## src/rtl/fetch_pkg.sv

```systemverilog
// Shared types and constants for the instruction-fetch front end.
package fetch_pkg;

  localparam int unsigned INSTR_BYTES = 4;
  localparam logic [31:0] NOP_INSTR   = 32'h0000_0013;

  typedef enum logic [1:0] {
    FETCH = 2'd0,
    WAIT  = 2'd1,
    HOLD  = 2'd2
  } fetch_state_t;

endpackage

```

## src/rtl/fetch_skid_buf.sv

```systemverilog
// One-entry PC+instruction buffer that parks a response while decode is stalled.
module fetch_skid_buf
  import fetch_pkg::*;
#(
  parameter int unsigned WordSize = 32
) (
  input  logic                clk,
  input  logic                rstn,
  input  logic                load,
  input  logic                clear,
  input  logic                drain,
  input  logic [WordSize-1:0] in_pc,
  input  logic [WordSize-1:0] in_instr,
  output logic                full,
  output logic [WordSize-1:0] out_pc,
  output logic [WordSize-1:0] out_instr
);

  logic                full_q, full_d;
  logic [WordSize-1:0] pc_q, pc_d;
  logic [WordSize-1:0] instr_q, instr_d;

  // clear wins over load, load wins over drain
  always_comb begin
    full_d  = full_q;
    pc_d    = pc_q;
    instr_d = instr_q;
    if (clear) begin
      full_d = 1'b0;
    end else if (load) begin
      full_d  = 1'b1;
      pc_d    = in_pc;
      instr_d = in_instr;
    end else if (drain) begin
      full_d = 1'b0;
    end
  end

  always_ff @(posedge clk or negedge rstn) begin
    if (!rstn) begin
      full_q  <= 1'b0;
      pc_q    <= '0;
      instr_q <= WordSize'(NOP_INSTR);
    end else begin
      full_q  <= full_d;
      pc_q    <= pc_d;
      instr_q <= instr_d;
    end
  end

  assign full      = full_q;
  assign out_pc    = pc_q;
  assign out_instr = instr_q;

endmodule

```

## src/rtl/pc_fetch_unit.sv

```systemverilog
// Fetch front end: PC register, one-outstanding imem fetch FSM, redirect squash
// and the decode-facing output register with a single skid entry.
module pc_fetch_unit
  import fetch_pkg::*;
#(
  parameter int unsigned          WordSize    = 32,
  parameter logic [WordSize-1:0]  ResetVector = '0
) (
  input  logic                clk,
  input  logic                rstn,
  input  logic                branch_taken,
  input  logic [WordSize-1:0] branch_addr,
  input  logic                stall,
  output logic                imem_req,
  output logic [WordSize-1:0] imem_addr,
  input  logic                imem_gnt,
  input  logic                imem_rvalid,
  input  logic [WordSize-1:0] imem_rdata,
  output logic                if_valid,
  output logic [WordSize-1:0] if_pc,
  output logic [WordSize-1:0] if_instr
);

  fetch_state_t        state_q, state_d;
  logic [WordSize-1:0] pc_q, pc_d;
  logic [WordSize-1:0] pend_pc_q, pend_pc_d;
  logic                squash_q, squash_d;
  logic                imem_req_q, imem_req_d;
  logic                if_valid_q, if_valid_d;
  logic [WordSize-1:0] if_pc_q, if_pc_d;
  logic [WordSize-1:0] if_instr_q, if_instr_d;

  logic                skid_load, skid_clear, skid_drain, skid_full;
  logic [WordSize-1:0] skid_pc, skid_instr;
  logic                fire;
  logic [WordSize-1:0] redirect_pc;

  // imem_req_q mirrors "state is FETCH" but stays low while in reset
  assign fire        = imem_req_q && imem_gnt;
  assign redirect_pc = {branch_addr[WordSize-1:2], 2'b00};

  always_comb begin
    state_d    = state_q;
    pc_d       = pc_q;
    pend_pc_d  = pend_pc_q;
    squash_d   = squash_q;
    if_valid_d = if_valid_q;
    if_pc_d    = if_pc_q;
    if_instr_d = if_instr_q;
    skid_load  = 1'b0;
    skid_clear = 1'b0;
    skid_drain = 1'b0;

    if (if_valid_q && !stall) begin
      if_valid_d = 1'b0;
    end

    unique case (state_q)
      FETCH: begin
        if (fire) begin
          pend_pc_d = pc_q;
          pc_d      = pc_q + WordSize'(INSTR_BYTES);
          state_d   = WAIT;
        end
      end
      WAIT: begin
        if (imem_rvalid) begin
          if (squash_q) begin
            squash_d = 1'b0;
            state_d  = FETCH;
          end else if (!if_valid_q || !stall) begin
            if_valid_d = 1'b1;
            if_pc_d    = pend_pc_q;
            if_instr_d = imem_rdata;
            state_d    = FETCH;
          end else begin
            skid_load = 1'b1;
            state_d   = HOLD;
          end
        end
      end
      HOLD: begin
        if (!stall) begin
          if (skid_full) begin
            if_valid_d = 1'b1;
            if_pc_d    = skid_pc;
            if_instr_d = skid_instr;
            skid_drain = 1'b1;
          end
          state_d = FETCH;
        end
      end
      default: state_d = FETCH;
    endcase

    // A redirect overrides everything; a request already in flight must be squashed
    if (branch_taken) begin
      pc_d       = redirect_pc;
      if_valid_d = 1'b0;
      skid_load  = 1'b0;
      skid_drain = 1'b0;
      skid_clear = 1'b1;
      if ((state_q == WAIT && !imem_rvalid) || fire) begin
        squash_d = 1'b1;
        state_d  = WAIT;
      end else begin
        squash_d = 1'b0;
        state_d  = FETCH;
      end
    end

    imem_req_d = (state_d == FETCH);
  end

  always_ff @(posedge clk or negedge rstn) begin
    if (!rstn) begin
      state_q    <= FETCH;
      pc_q       <= ResetVector;
      pend_pc_q  <= '0;
      squash_q   <= 1'b0;
      imem_req_q <= 1'b0;
      if_valid_q <= 1'b0;
      if_pc_q    <= '0;
      if_instr_q <= WordSize'(NOP_INSTR);
    end else begin
      state_q    <= state_d;
      pc_q       <= pc_d;
      pend_pc_q  <= pend_pc_d;
      squash_q   <= squash_d;
      imem_req_q <= imem_req_d;
      if_valid_q <= if_valid_d;
      if_pc_q    <= if_pc_d;
      if_instr_q <= if_instr_d;
    end
  end

  fetch_skid_buf #(
    .WordSize (WordSize)
  ) u_skid (
    .clk       (clk),
    .rstn      (rstn),
    .load      (skid_load),
    .clear     (skid_clear),
    .drain     (skid_drain),
    .in_pc     (pend_pc_q),
    .in_instr  (imem_rdata),
    .full      (skid_full),
    .out_pc    (skid_pc),
    .out_instr (skid_instr)
  );

  assign imem_req  = imem_req_q;
  assign imem_addr = pc_q;
  assign if_valid  = if_valid_q;
  assign if_pc     = if_pc_q;
  assign if_instr  = if_instr_q;

endmodule

```

## config.mk

```make
export PLATFORM = ihp-sg13g2
export DESIGN_NAME = pc_fetch_unit
export DESIGN_NICKNAME = d
export VERILOG_FILES = /design/src/rtl/fetch_pkg.sv /design/src/rtl/fetch_skid_buf.sv /design/src/rtl/pc_fetch_unit.sv
export SDC_FILE = /design/constraint.sdc
export NUM_CORES = 1
export LEC_CHECK = 0
export BUFFER_PORTS_ARGS = -buffer_cell sg13g2_buf_2
export CAP_MARGIN = 30
export CORE_MARGIN = 30
export CORE_UTILIZATION = 56
export DETAILED_ROUTE_END_ITERATION = 8
export MAX_ROUTING_LAYER = Metal4
export PLACE_DENSITY = 0.86
export REMOVE_ABC_BUFFERS = 1
export SLEW_MARGIN = 5
export SYNTH_ARGS = -nofsm -noshare
export SYNTH_HDL_FRONTEND = slang
export SYNTH_SLANG_ARGS = --single-unit
```

## constraint.sdc

```tcl
create_clock -name clk -period 1.8 [get_ports clk]
set_clock_uncertainty 0.1 [all_clocks]
set_input_delay 0.36 -clock clk [delete_from_list [all_inputs] [get_ports clk]]
set_output_delay 0.36 -clock clk [all_outputs]
set_load 0.01 [all_outputs]
```

======== Yosys cells after proc, flatten, opt, wreduce, memory -nomap -nowiden ========
Index checks and enable logic that the tools add are counted.
operators by class
  mux-type cells .......................... 48
  bitwise gates (word level) .............. 1
  $add $sub $neg .......................... 1
  reduce and logical (&&, ||, !) cells .... 21
  equal/unequal tests ..................... 7
operators by type and width
  operator                                                                  count
  32-bit 2-to-1 mux                                                         13
  32-bit case mux with 2 select lines                                       2
  32-bit by 3-bit adder with 32-bit output (second input constant)          1
  1-bit 2-to-1 mux                                                          25
  2-bit 2-to-1 mux                                                          6
  2-bit nonzero test                                                        5
  2-bit inequality test (second input constant)                             4
  2-bit AND reduction                                                       4
  2-bit case mux with 3 select lines                                        1
  6-bit AND reduction                                                       1
  2-bit zero test                                                           2
  1-bit logical AND                                                         3
  1-bit zero test                                                           3
  3-bit nonzero test                                                        1
  2-bit by 1-bit equality test with 1-bit output (second input constant)    1
  2-bit equality test (second input constant)                               1
  1-bit logical OR                                                          2
  2-bit by 1-bit inequality test with 1-bit output (second input constant)  1
  1-bit case mux with 2 select lines                                        1
  1-bit inverter                                                            1
word-level totals
  input bits .............................. 70
  register bits ........................... 198
  output and inout port bits .............. 98
  word-level logic and storage cells ...... 89

======== Longest topological paths before layout ========
Gate-level depths: netlist of run 1.
  depth in word-level cells ............... 9
  mapped depth ............................ 9
  depth with buffers taken out ............ 5

======== Hierarchy ========
From an unflattened synthesis of run 1, not the netlist that was laid out.
unflattened totals
  cell total of the unflattened synthesis .. 783
  area, all modules ....................... 16,149.9 µm²
modules (own cells, without submodules)
  module          times used  seq. area each (µm²)  area each (µm²)  cells an instance
  pc_fetch_unit   1           6,319.6               11,439.7         637
  fetch_skid_buf  1           3,184.3               4,710.2          146

======== Worst setup path after synthesis of run 1 ========
OpenSTA, ideal clock, no wires.
  path type ............................... input to register
  start ................................... input port imem_rvalid
  end ..................................... register u_skid.instr_q[28] (netlist: u_skid.out_instr[28])
  setup slack ............................. 0.484 ns
  data arrival time ....................... 1.095 ns
  buffers on the path ..................... 3
  required time ........................... 1.578 ns
  setup time .............................. 0.122 ns
  cell stages on the path ................. 7
  cells stage by stage .................... nand3b_1 nor2_2 and3_1 buf_8 buf_16 buf_8 mux2_1
between the ends
  cells in the longest elaborated chain, start to end .. 4
ends and longest elaborated chain
  item                                  RTL line              source
  start, declared                       pc_fetch_unit.sv:17   input logic imem_rvalid,
  1-bit 2-to-1 mux                      pc_fetch_unit.sv:67   if (imem_rvalid) begin
  1-bit 2-to-1 mux                      pc_fetch_unit.sv:58   unique case (state_q)
  1-bit 2-to-1 mux                      pc_fetch_unit.sv:97   if (branch_taken) begin
  2-bit AND reduction (no source line)  --
  end signal, assigned                  fetch_skid_buf.sv:43  instr_q <= WordSize'(NOP_INSTR);
  end signal, assigned                  fetch_skid_buf.sv:47  instr_q <= instr_d;
  end, declared                         fetch_skid_buf.sv:21  logic [WordSize-1:0] instr_q, instr_d;
Every way passes these cells.
A chain may end at the register's enable or synchronous reset.

======== Final worst setup path of run 1 ========
  start ................................... register pc_q[6] (netlist: imem_addr[6])
  end ..................................... register pc_q[17] (netlist: imem_addr[17])
between the ends
  cells in the longest elaborated chain, start to end .. 4
ends and longest elaborated chain
  item                                      RTL line              source
  start, declared                           pc_fetch_unit.sv:25   logic [WordSize-1:0] pc_q, pc_d;
  start signal, assigned                    pc_fetch_unit.sv:118  pc_q <= ResetVector;
  start signal, assigned                    pc_fetch_unit.sv:127  pc_q <= pc_d;
  32-bit by 3-bit adder with 32-bit output  pc_fetch_unit.sv:62   pc_d = pc_q + WordSize'(INSTR_BYTES);
  32-bit 2-to-1 mux                         pc_fetch_unit.sv:60   if (fire) begin
  32-bit 2-to-1 mux                         pc_fetch_unit.sv:58
  32-bit 2-to-1 mux                         pc_fetch_unit.sv:97
Every way passes these cells. The select of a mux whose other input is x is not followed.

==> metrics, run 1 <==
status finished with violations; failing checks fanout limit; gr busiest metal Metal2; port buffer count 161; Pins Over Slew Limit 0; Syn Area/Cell 20.0 µm²; ant diodes 0; Setup Viol. Count Final 0; nets 1135; warnings from Yosys 1; Metal4 Resource Use GR 0.313%; Worst setup startpoint imem_addr[6]; post-cts gate resize count 0; GR Util Metal2 19.3%; Final ANT Viol Nets 0; WHS 38.1 ps; via count 6503; FF+latch count, synth 190; Peak VDD IR 9.70 mV; share of the synthesized area in the top cell type 59.1%; Least-Margin Pin Slew 382 ps; crit path cell chain nand4_1 -> or4_1 -> buf_1 -> nor4_1 -> xnor2_1 -> o21ai_1; Worst Hold Class in -> reg; Post-Route WL 31.4 mm; critical path's top delay family simple AND/OR/NAND/NOR gates; cell internal pwr 10.9 mW; count of cell types in the netlist 33; area grow syn2layout 20.0%; Post-CTS Setup Bufs 0; Critical Path RT 1950 ps; dpl ws 141 ps; hold_sp imem_rdata[4]; Clock Pin Slew Worst Setup and Hold Paths 30 ps; Slowest cell on crit path or4_1; slowest stage delay, CP 330 ps; most frequent cells in the layout dfrbpq_1, buf_2, nand2_1, buf_1, o21ai_1; DRT Pass-1 Iters 4; maxcap violations 0; switching part of the total power 20.3%; # Taps 0; cell leakage power 696 nW; DR iter-0 viols 312; PnR Total Power 13.6 mW; critical path arrival 1780 ps; Core ar. 27800 µm²; gp weighted congestion 0.680; commonest non-fill, non-tap cell in the layout dfrbpq_1; CP max FO 8; WL/cell 29.5 µm; CTS tree done; Synth Flop Type dfrbpq_1; crit path time final 1630 ps; Residual DRC 0; Die Wd 228 µm; RSZ-0062 raised after global routing false; Sw Pwr 2.77 mW; antenna violations before repair 0; area leader, netlist dfrbpq_1; register share of total power 56.9%; largest net degree at the start of global routing 17; Clock Tree Root buf_8; final core utilization 68.0%; total grt overflow 0; Post-Synthesis Cells 788; Metal3 usage 13.2%; max frequency 0.612 GHz; Clock Sink Count 190; Clock power frac 28.8%; vias in the first global route 6770; CTS Buf Count 49; DP HPWL 24.7 mm; Pwr Density 721 nW/µm²; power share of the combinational group 14.3%; first-pass GRT wire length 47.5 mm; Setup WS post-layout 166 ps; r2r startpoint imem_addr[6]; post-cts hold buffer count 0; Overall Global Routing Usage 11.1%; Final Hold Vio Count 0; Worst Path Buf+Inv 1; FP Rows 44; Clock Latency Late Sink 370 ps; routed vias/inst 6.11; max-fanout violation count 1; Initial Util 56.7%; Seq/Total Area, Yosys 59.1%; htree depth 5; number of I/O pins 168; Mapped Area 15700 µm²; synth top area cells dfrbpq_1, mux2_1, o21ai_1, nand2_1, a21oi_1; final worst path period share 90.8%; relative slew slack 84.8%; die area 51800 µm²; CP endpoint kind flip-flop; fraction of layout cells with a size suffix above 1 22.3%; Setup Crit Path Kind reg -> reg; chip height 228 µm; Max clock buf depth 3; startpoint types flip-flop
[synth_stat cells (2+ instances only)]
cell type,count
nand4_1,7
nand2b_1,3
buf_8,9
dfrbpq_1,190
nor4_1,8
nand3b_1,2
a21oi_1,69
and2_1,62
nor2b_1,3
buf_2,17
nand2_1,106
or4_1,2
buf_1,26
xnor2_1,23
buf_16,4
nor2_2,2
nand3_1,7
mux2_1,80
xor2_1,7
o21ai_1,103
or2_1,3
buf_4,7
nor2_1,17
inv_1,13
nor3_1,7
nor4_2,4
[state kept, by name, summed over array words and instances, names as in the netlist]
signal            cells
if_instr             32
u_skid.out_instr     32
if_pc                30
imem_addr            30
pend_pc_q            30
u_skid.out_pc        30
state_q               2
if_valid              1
imem_req              1
squash_q              1
u_skid.full           1
[power by group through the flow]
stage                     Combinational (mW)  Sequential, mW  Clock, mW
after floorplan                        0.847            7.83          0
after detailed placement                1.98            7.81          0
after CTS                               2.00            7.77       3.96
after global placement                  1.92            7.77          0
after global routing                    2.17            7.86       4.15
final                                   1.94            7.76       3.92
[through the flow]
stage,cell area (µm²),cells,TNS [ps]
finish,18900,1065,0
global route,18900,1065,0
CTS,18900,1065,0
detailed placement,17400,1014,0
global placement,17400,1014,0
floorplan,14900,728,-186280
[worst register-to-register path: stages (launching register included)]
cell and delay (ps):
dfrbpq_1 240, nand4_1 180, or4_1 330, buf_1 190, nor4_1 250, xnor2_1 150
o21ai_1 80
[layer usage]
layer	vias to the layer above	part of all wire, %	wire length (µm)
Metal2	2946	50	15800
Metal5	-	0	0
Metal4	0	4.1	1290
Metal3	169	46	14400
Metal1	3388	-	-
[cells by family (layout without fill, tap and decap cells)]
group | count (synthesis) | after routing | share of synthesized area [%]
AND/OR/NAND/NOR | 236 | 236 | 12.9
AO/OA/AOI/OAI | 174 | 174 | 10.1
flip-flops | 190 | 190 | 59.1
other | 1 | 4 | 0.0461
buffers and inverters | 76 | 350 | 5.77
multiplexers | 81 | 81 | 9.35
XOR/XNOR | 30 | 30 | 2.77
[final timing paths]
| kind | to | slack (ps) | cells after the start |
|---|---|---|---|
| worst max-delay path | imem_addr[17] | 170 | 6 |
| worst min-delay path | u_skid.out_instr[4] | 40 | 2 |
| worst max register to register | imem_addr[17] | 170 | 6 |
| worst min register to register | if_instr[22] | 180 | 2 |
| max in group asynchronous | if_instr[8] | 920 | 3 |
| min in group asynchronous | if_pc[6] | 290 | 2 |
[final cells by class]
| class | instances | area [µm²] |
|---|---|---|
| Clock buffer | 49 | 1500 |
| Clock inverter | 2 | 10.9 |
| Fill cell | 1269 | 8890 |
| Inverter | 13 | 70.8 |
| Multi-Input combinational cell | 521 | 5520 |
| Sequential cell | 190 | 9310 |
| Tie cell | 4 | 29.0 |
| Timing Repair Buffer | 286 | 2450 |
Note: power is estimated with default switching activity, not from simulation.
==> inputs of run 2 (changes only) <==
Settings changed: RECOVER_POWER set to 50.
Clock period 1.8 ns to 1.7 ns, I/O delays scaled along.
==> run 2 against run 1 <==
The flow still finishes with violations (fanout limit); register-to-register slack got worse by 70 ps; cell area barely moved; die area did not move; largest cell class unchanged; largest power group unchanged; critical path type unchanged.
==> metrics, run 2 (synthesized netlist as in run 1, its figures left out) <==
status finished with violations; failing checks fanout limit; CP max FO 8 (unchanged); Placed Area 17400 µm² (+0.27%); max-fanout violation count 1 (unchanged); routed vias/inst 6.01 (-1.6%); commonest non-fill, non-tap cell in the layout dfrbpq_1; relative slew slack 89.0% (+4.2 points); FF/Latch Area 9310 µm² (unchanged); flop2flop setup slack 90 ps (-70 ps); most frequent cells in the layout dfrbpq_1, buf_1, buf_2; chip height 228 µm (unchanged); Worst Hold Class in -> reg; Pins Over Slew Limit 0 (unchanged); hold path cells 3 (+1); Least-Margin Pin Slew 276 ps (-106 ps); Final ANT Viol Nets 0 (unchanged); Metal4 Routed Length 776 µm (-40%); Clock Latency Late Sink 370 ps (about the same); hold_sp branch_addr[22]; Core ar. 27800 µm² (unchanged); Multi-input gate area 5530 µm² (+0.23%); Max clock buf depth 3 (unchanged); Die Wd 228 µm (unchanged); Clock Pin Slew Worst Setup and Hold Paths 30 ps (about the same); htree depth 5 (unchanged); crit path time final 1610 ps (-26.3 ps); die area 51800 µm² (unchanged); cell leakage power 697 nW (+0.21%); vias in the first global route 6642 (-1.9%); CTS tree done; number of I/O pins 168 (unchanged); Final Hold Vio Count 0 (unchanged); port buffer count 161 (unchanged); Peak VDD IR 20.4 mV (+110%); Clock Sink Count 190 (unchanged); Overall Global Routing Usage 11.2% (+0.054 points); DP HPWL 24.9 mm (+0.53%); # fillers 1276 (+0.55%); Setup Viol. Count Final 0 (unchanged); WL/cell 29.7 µm (+0.46%); total grt overflow 0 (unchanged); DR iter-0 viols 311 (-0.32%); Residual DRC 0 (unchanged); largest net degree at the start of global routing 17 (unchanged); gp weighted congestion 0.678 (-0.22%); RR Endpoint imem_addr[30]; FP Rows 44 (unchanged); final worst path period share 94.6% (+3.8 points); first-pass GRT wire length 47.5 mm (+0.15%); ant diodes 0 (unchanged); antenna violations before repair 0 (unchanged); Pwr Density 760 nW/µm² (+5.4%); via count 6441 (-0.95%); PnR Total Power 14.4 mW (+5.3%); Clock Tree Root buf_8; fin area 18900 µm² (about the same); DRT Pass-1 Iters 4 (unchanged); startpoint types flip-flop; CP endpoint kind flip-flop; Metal3 WL 14.5 mm (+0.65%); Initial Util 56.7% (unchanged); # Taps 0 (unchanged); Setup Crit Path Kind reg -> reg; nets 1142 (+0.62%); Post-Route WL 31.8 mm (+1.1%); fraction of layout cells with a size suffix above 1 18.0% (-4.2 points); R2R cell count 6 (unchanged); RSZ-0062 raised after global routing false; max frequency 0.622 GHz (+1.6%); critical path arrival 1760 ps (-20 ps); Hold Path Sink imem_addr[22]; CTS Buf Count 49 (unchanged); post-route Metal2 wirelength 16.5 mm (+4.9%); maxcap violations 0 (unchanged); area grow syn2layout 20.0% (about the same); r2r startpoint imem_addr[4]; Critical Path RT 1850 ps (-100 ps)
run 2: stage by stage:
| step | setup TNS [ps] | hold slack (ps) | worst slack, ps | instances | utilization, % |
|---|---|---|---|---|---|
| 5_1_grt | 0 | 12.3 | 5.42 | 1072 | 68.0 |
| 2_1_floorplan | -197720 | 173 | -2750 | 728 | - |
| 3_5_place_dp | 0 | 174 | 25.3 | 1019 | 62.7 |
| 3_3_place_gp | 0 | 171 | 142 | 1019 | 62.7 |
| 6_report | 0 | 31.9 | 92.4 | 1072 | 68.0 |
| 4_1_cts | 0 | 2.47 | 90.3 | 1071 | 68.3 |
run 2: critical path, cell delays in order (launching register included):
cell and delay [ps]:
dfrbpq_1 250, nand2_1 160, or4_2 380, buf_2 160
nor4_1 220, xnor2_1 140, o21ai_1 70
run 2: timing repair:
item	CTS	global route
endpoints found under the setup margin	1	1
pin swaps	0	1
setup buffers	0	0
endpoints found under the hold margin	1	1
hold buffers	1	1
gates resized for setup	2	0
run 2: worst max path at each step:
stage | cells after the start | slack [ps] | end | from
global placement | 7 | 140 | u_skid.out_pc[27] | imem_rvalid
floorplan | 5 | -2750 | if_instr[10] | state_q[1]
global route | 6 | 5 | imem_addr[17] | imem_addr[7]
CTS | 6 | 90 | imem_addr[17] | imem_addr[7]
detailed placement | 6 | 30 | imem_addr[17] | imem_addr[7]
finish | 6 | 90 | imem_addr[30] | imem_addr[4]
run 2: layout make-up:
| class | count | area share, % |
|---|---|---|
| Sequential cell | 190 | 49.3 |
| Multi-Input combinational cell | 521 | 29.3 |
| Timing Repair Buffer | 293 | 12.9 |
| Clock buffer | 49 | 7.96 |
| Inverter | 13 | 0.375 |
| Tie cell | 4 | 0.154 |
| Clock inverter | 2 | 0.0576 |
run 2: report_power, final:
group | total, mW | internal (mW) | switching (mW)
Combinational | 1.99 | 0.882 | 1.11
Clock | 4.15 | 2.79 | 1.35
Sequential | 8.22 | 7.73 | 0.484
run 2: per-layer routing:
| layer | part of all wire [%] | track usage, % |
|---|---|---|
| Metal5 | 0 | - |
| Metal4 | 2.4 | 0.237 |
| Metal3 | 46 | 13.2 |
| Metal2 | 52 | 19.5 |
==> inputs of run 3 (changes only) <==
Settings changed: CORE_MARGIN 30 to unset, CORE_UTILIZATION 56 to 60, PLACE_DENSITY 0.86 to 0.91.
Clock period 1.7 ns to 1.94 ns, I/O delays scaled along.
==> run 3 against run 2 <==
The run still ends with fanout limit unresolved; hold slack gained 35 ps; non-clock buffer count shrank 20; sequential power shrank 12%; power shrank 12%; die area shrank 25%; maximum frequency shrank 6.9%; final cell count shrank 1.9%; clock power shrank 12%; largest power group unchanged.
==> metrics, run 3 (synthesized netlist as in run 1, its figures left out) <==
Residual DRC 0 (unchanged); routed vias/inst 6.23 (+3.7%); Initial Util 61.5% (+4.8 points); CP max FO 8 (unchanged); startpoint types flip-flop; fraction of layout cells with a size suffix above 1 18.5% (+0.53 points); Post-Layout Cell Count 1052 (-1.9%); Clock Tree Root buf_8; DRT Pass-1 Iters 4 (unchanged); DP HPWL 22.8 mm (-8.2%); die area 38800 µm² (-25%); chip height 197 µm (-13%); FF/Latch Area 9310 µm² (unchanged); register share of total power 57.4% (+0.2 points); Max clock buf depth 3 (unchanged); status finished with violations; Pwr Density 673 nW/µm² (-11%); Pins Over Slew Limit 0 (unchanged); number of I/O pins 168 (unchanged); most frequent cells in the layout dfrbpq_1, buf_2, buf_1; Post-Route WL 30.9 mm (-2.7%); vias in the first global route 6694 (+0.78%); post-cts hold buffer count 0 (-1); post-route Metal2 wirelength 16.0 mm (-3.0%); Peak VDD IR 12.8 mV (-37%); port buffer count 161 (unchanged); # Taps 0 (unchanged); Die Wd 197 µm (-13%); Clock Sink Count 190 (unchanged); commonest non-fill, non-tap cell in the layout dfrbpq_1; htree depth 5 (unchanged); R2R cell count 6 (unchanged); hold_sp imem_rdata[1]; CTS tree done; post-cts gate resize count 0 (-2); flop2flop setup slack 210 ps (+120 ps); Placed Cells incl. Taps 1001 (-1.8%); WL/cell 29.4 µm (-0.85%); r2r startpoint imem_addr[6]; Clock Latency Late Sink 370 ps (about the same); maxcap violations 0 (unchanged); slowest stage delay, CP 400 ps (+20 ps); largest net degree at the start of global routing 17 (unchanged); Metal3 WL 13.7 mm (-5.5%); failing checks fanout limit; Final Hold Vio Count 0 (unchanged); ant diodes 0 (unchanged); Clock Pin Slew Worst Setup and Hold Paths 30 ps (about the same); RSZ-0062 raised after global routing false; critical path's top delay family simple AND/OR/NAND/NOR gates; Critical Path RT 2070 ps (+220 ps); gp weighted congestion 0.665 (-2.0%); Final ANT Viol Nets 0 (unchanged); Placed Area 17300 µm² (-0.75%); cell internal pwr 10.0 mW (-12%); Overall Global Routing Usage 14.6% (+3.4 points); antenna violations before repair 0 (unchanged); area grow syn2layout 18.7%; Core ar. 25600 µm² (-7.8%); max frequency 0.579 GHz (-6.9%); Clock power frac 28.9% (about the same); Hold Path Sink u_skid.out_instr[1]; CTS Buf Count 49 (unchanged); Least-Margin Pin Slew 357 ps (+80.8 ps); Multi-input gate area 5510 µm² (-0.43%); CP endpoint kind flip-flop; FP Rows 42 (-4.5%); power share of the combinational group 13.7% (-0.2 points); DR iter-0 viols 416 (+34%); first-pass GRT wire length 47.3 mm (-0.43%); cell leakage power 581 nW (-17%); Setup Viol. Count Final 0 (unchanged); Worst Hold Class in -> reg; Setup Crit Path Kind reg -> reg; Worst Path Buf+Inv 1 (unchanged); Sw Pwr 2.57 mW (-13%); switching part of the total power 20.5% (-0.059 points); PnR Total Power 12.6 mW (-12%); Post-CTS Setup Bufs 0 (unchanged); crit path cell chain nand4_1 -> or4_1 -> buf_1 -> nor3_1 -> xnor2_1 -> o21ai_1; # fillers 1057 (-17%); crit path time final 1730 ps (+119 ps); RR Endpoint imem_addr[15]; hold path cells 2 (-1); fin area 18700 µm² (-1.1%); critical path arrival 1860 ps (+100 ps); max-fanout violation count 1 (unchanged); relative slew slack 85.8% (-3.2 points); via count 6554 (+1.8%); nets 1122 (-1.8%); total grt overflow 0 (unchanged); Slowest cell on crit path or4_1; Metal4 Routed Length 1.21 mm (+56%); final worst path period share 89.0% (-5.6 points)
==> run 3: per-layer routing <==
| metal | global-route usage [%] | part of all wire, % |
|---|---|---|
| Metal3 | 16.4 | 44 |
| Metal2 | 26.5 | 52 |
| Metal4 | 0.331 | 3.9 |
| Metal5 | - | 0 |
==> run 3: power groups by stage <==
stage	Clock (mW)	Combinational, mW	Sequential [mW]
floorplan	0	0.786	7.27
global placement	0	1.71	7.21
detailed placement	0	1.79	7.26
CTS	3.65	1.82	7.22
global route	3.83	1.91	7.30
finish	3.64	1.72	7.21
==> run 3: how the worst max path moves through the flow <==
stage                      start                   end  depth (start not counted)
floorplan             state_q[1]          if_instr[10]                          5
global placement     imem_rvalid   u_skid.out_instr[1]                          9
detailed placement   imem_rvalid  u_skid.out_instr[22]                          7
CTS                 imem_addr[6]         imem_addr[15]                          6
global route        imem_addr[6]         imem_addr[15]                          6
finish              imem_addr[6]         imem_addr[15]                          6
==> run 3: final cells by class <==
class | instances | area share, %
Multi-Input combinational cell | 521 | 29.5
Sequential cell | 190 | 49.8
Clock inverter | 2 | 0.0583
Tie cell | 4 | 0.155
Inverter | 13 | 0.379
Clock buffer | 49 | 8.05
Timing Repair Buffer | 273 | 12.1
==> run 3: worst reg2reg max path, stage by stage (launching register included) <==
cell,delay (ps)
dfrbpq_1,240
nand4_1,220
or4_1,400
buf_1,190
nor3_1,170
xnor2_1,130
o21ai_1,120
==> run 3: per-stage QoR <==
step	setup TNS, ps	setup WS [ps]	hold WS, ps	util (%)
final	0	213	66.5	73.0
after global routing	0	102	36.2	73.0
after CTS	0	231	44.3	73.5
after detailed placement	0	258	176	67.6
after global placement	0	276	171	67.6
after floorplan	-170320	-2510	173	-
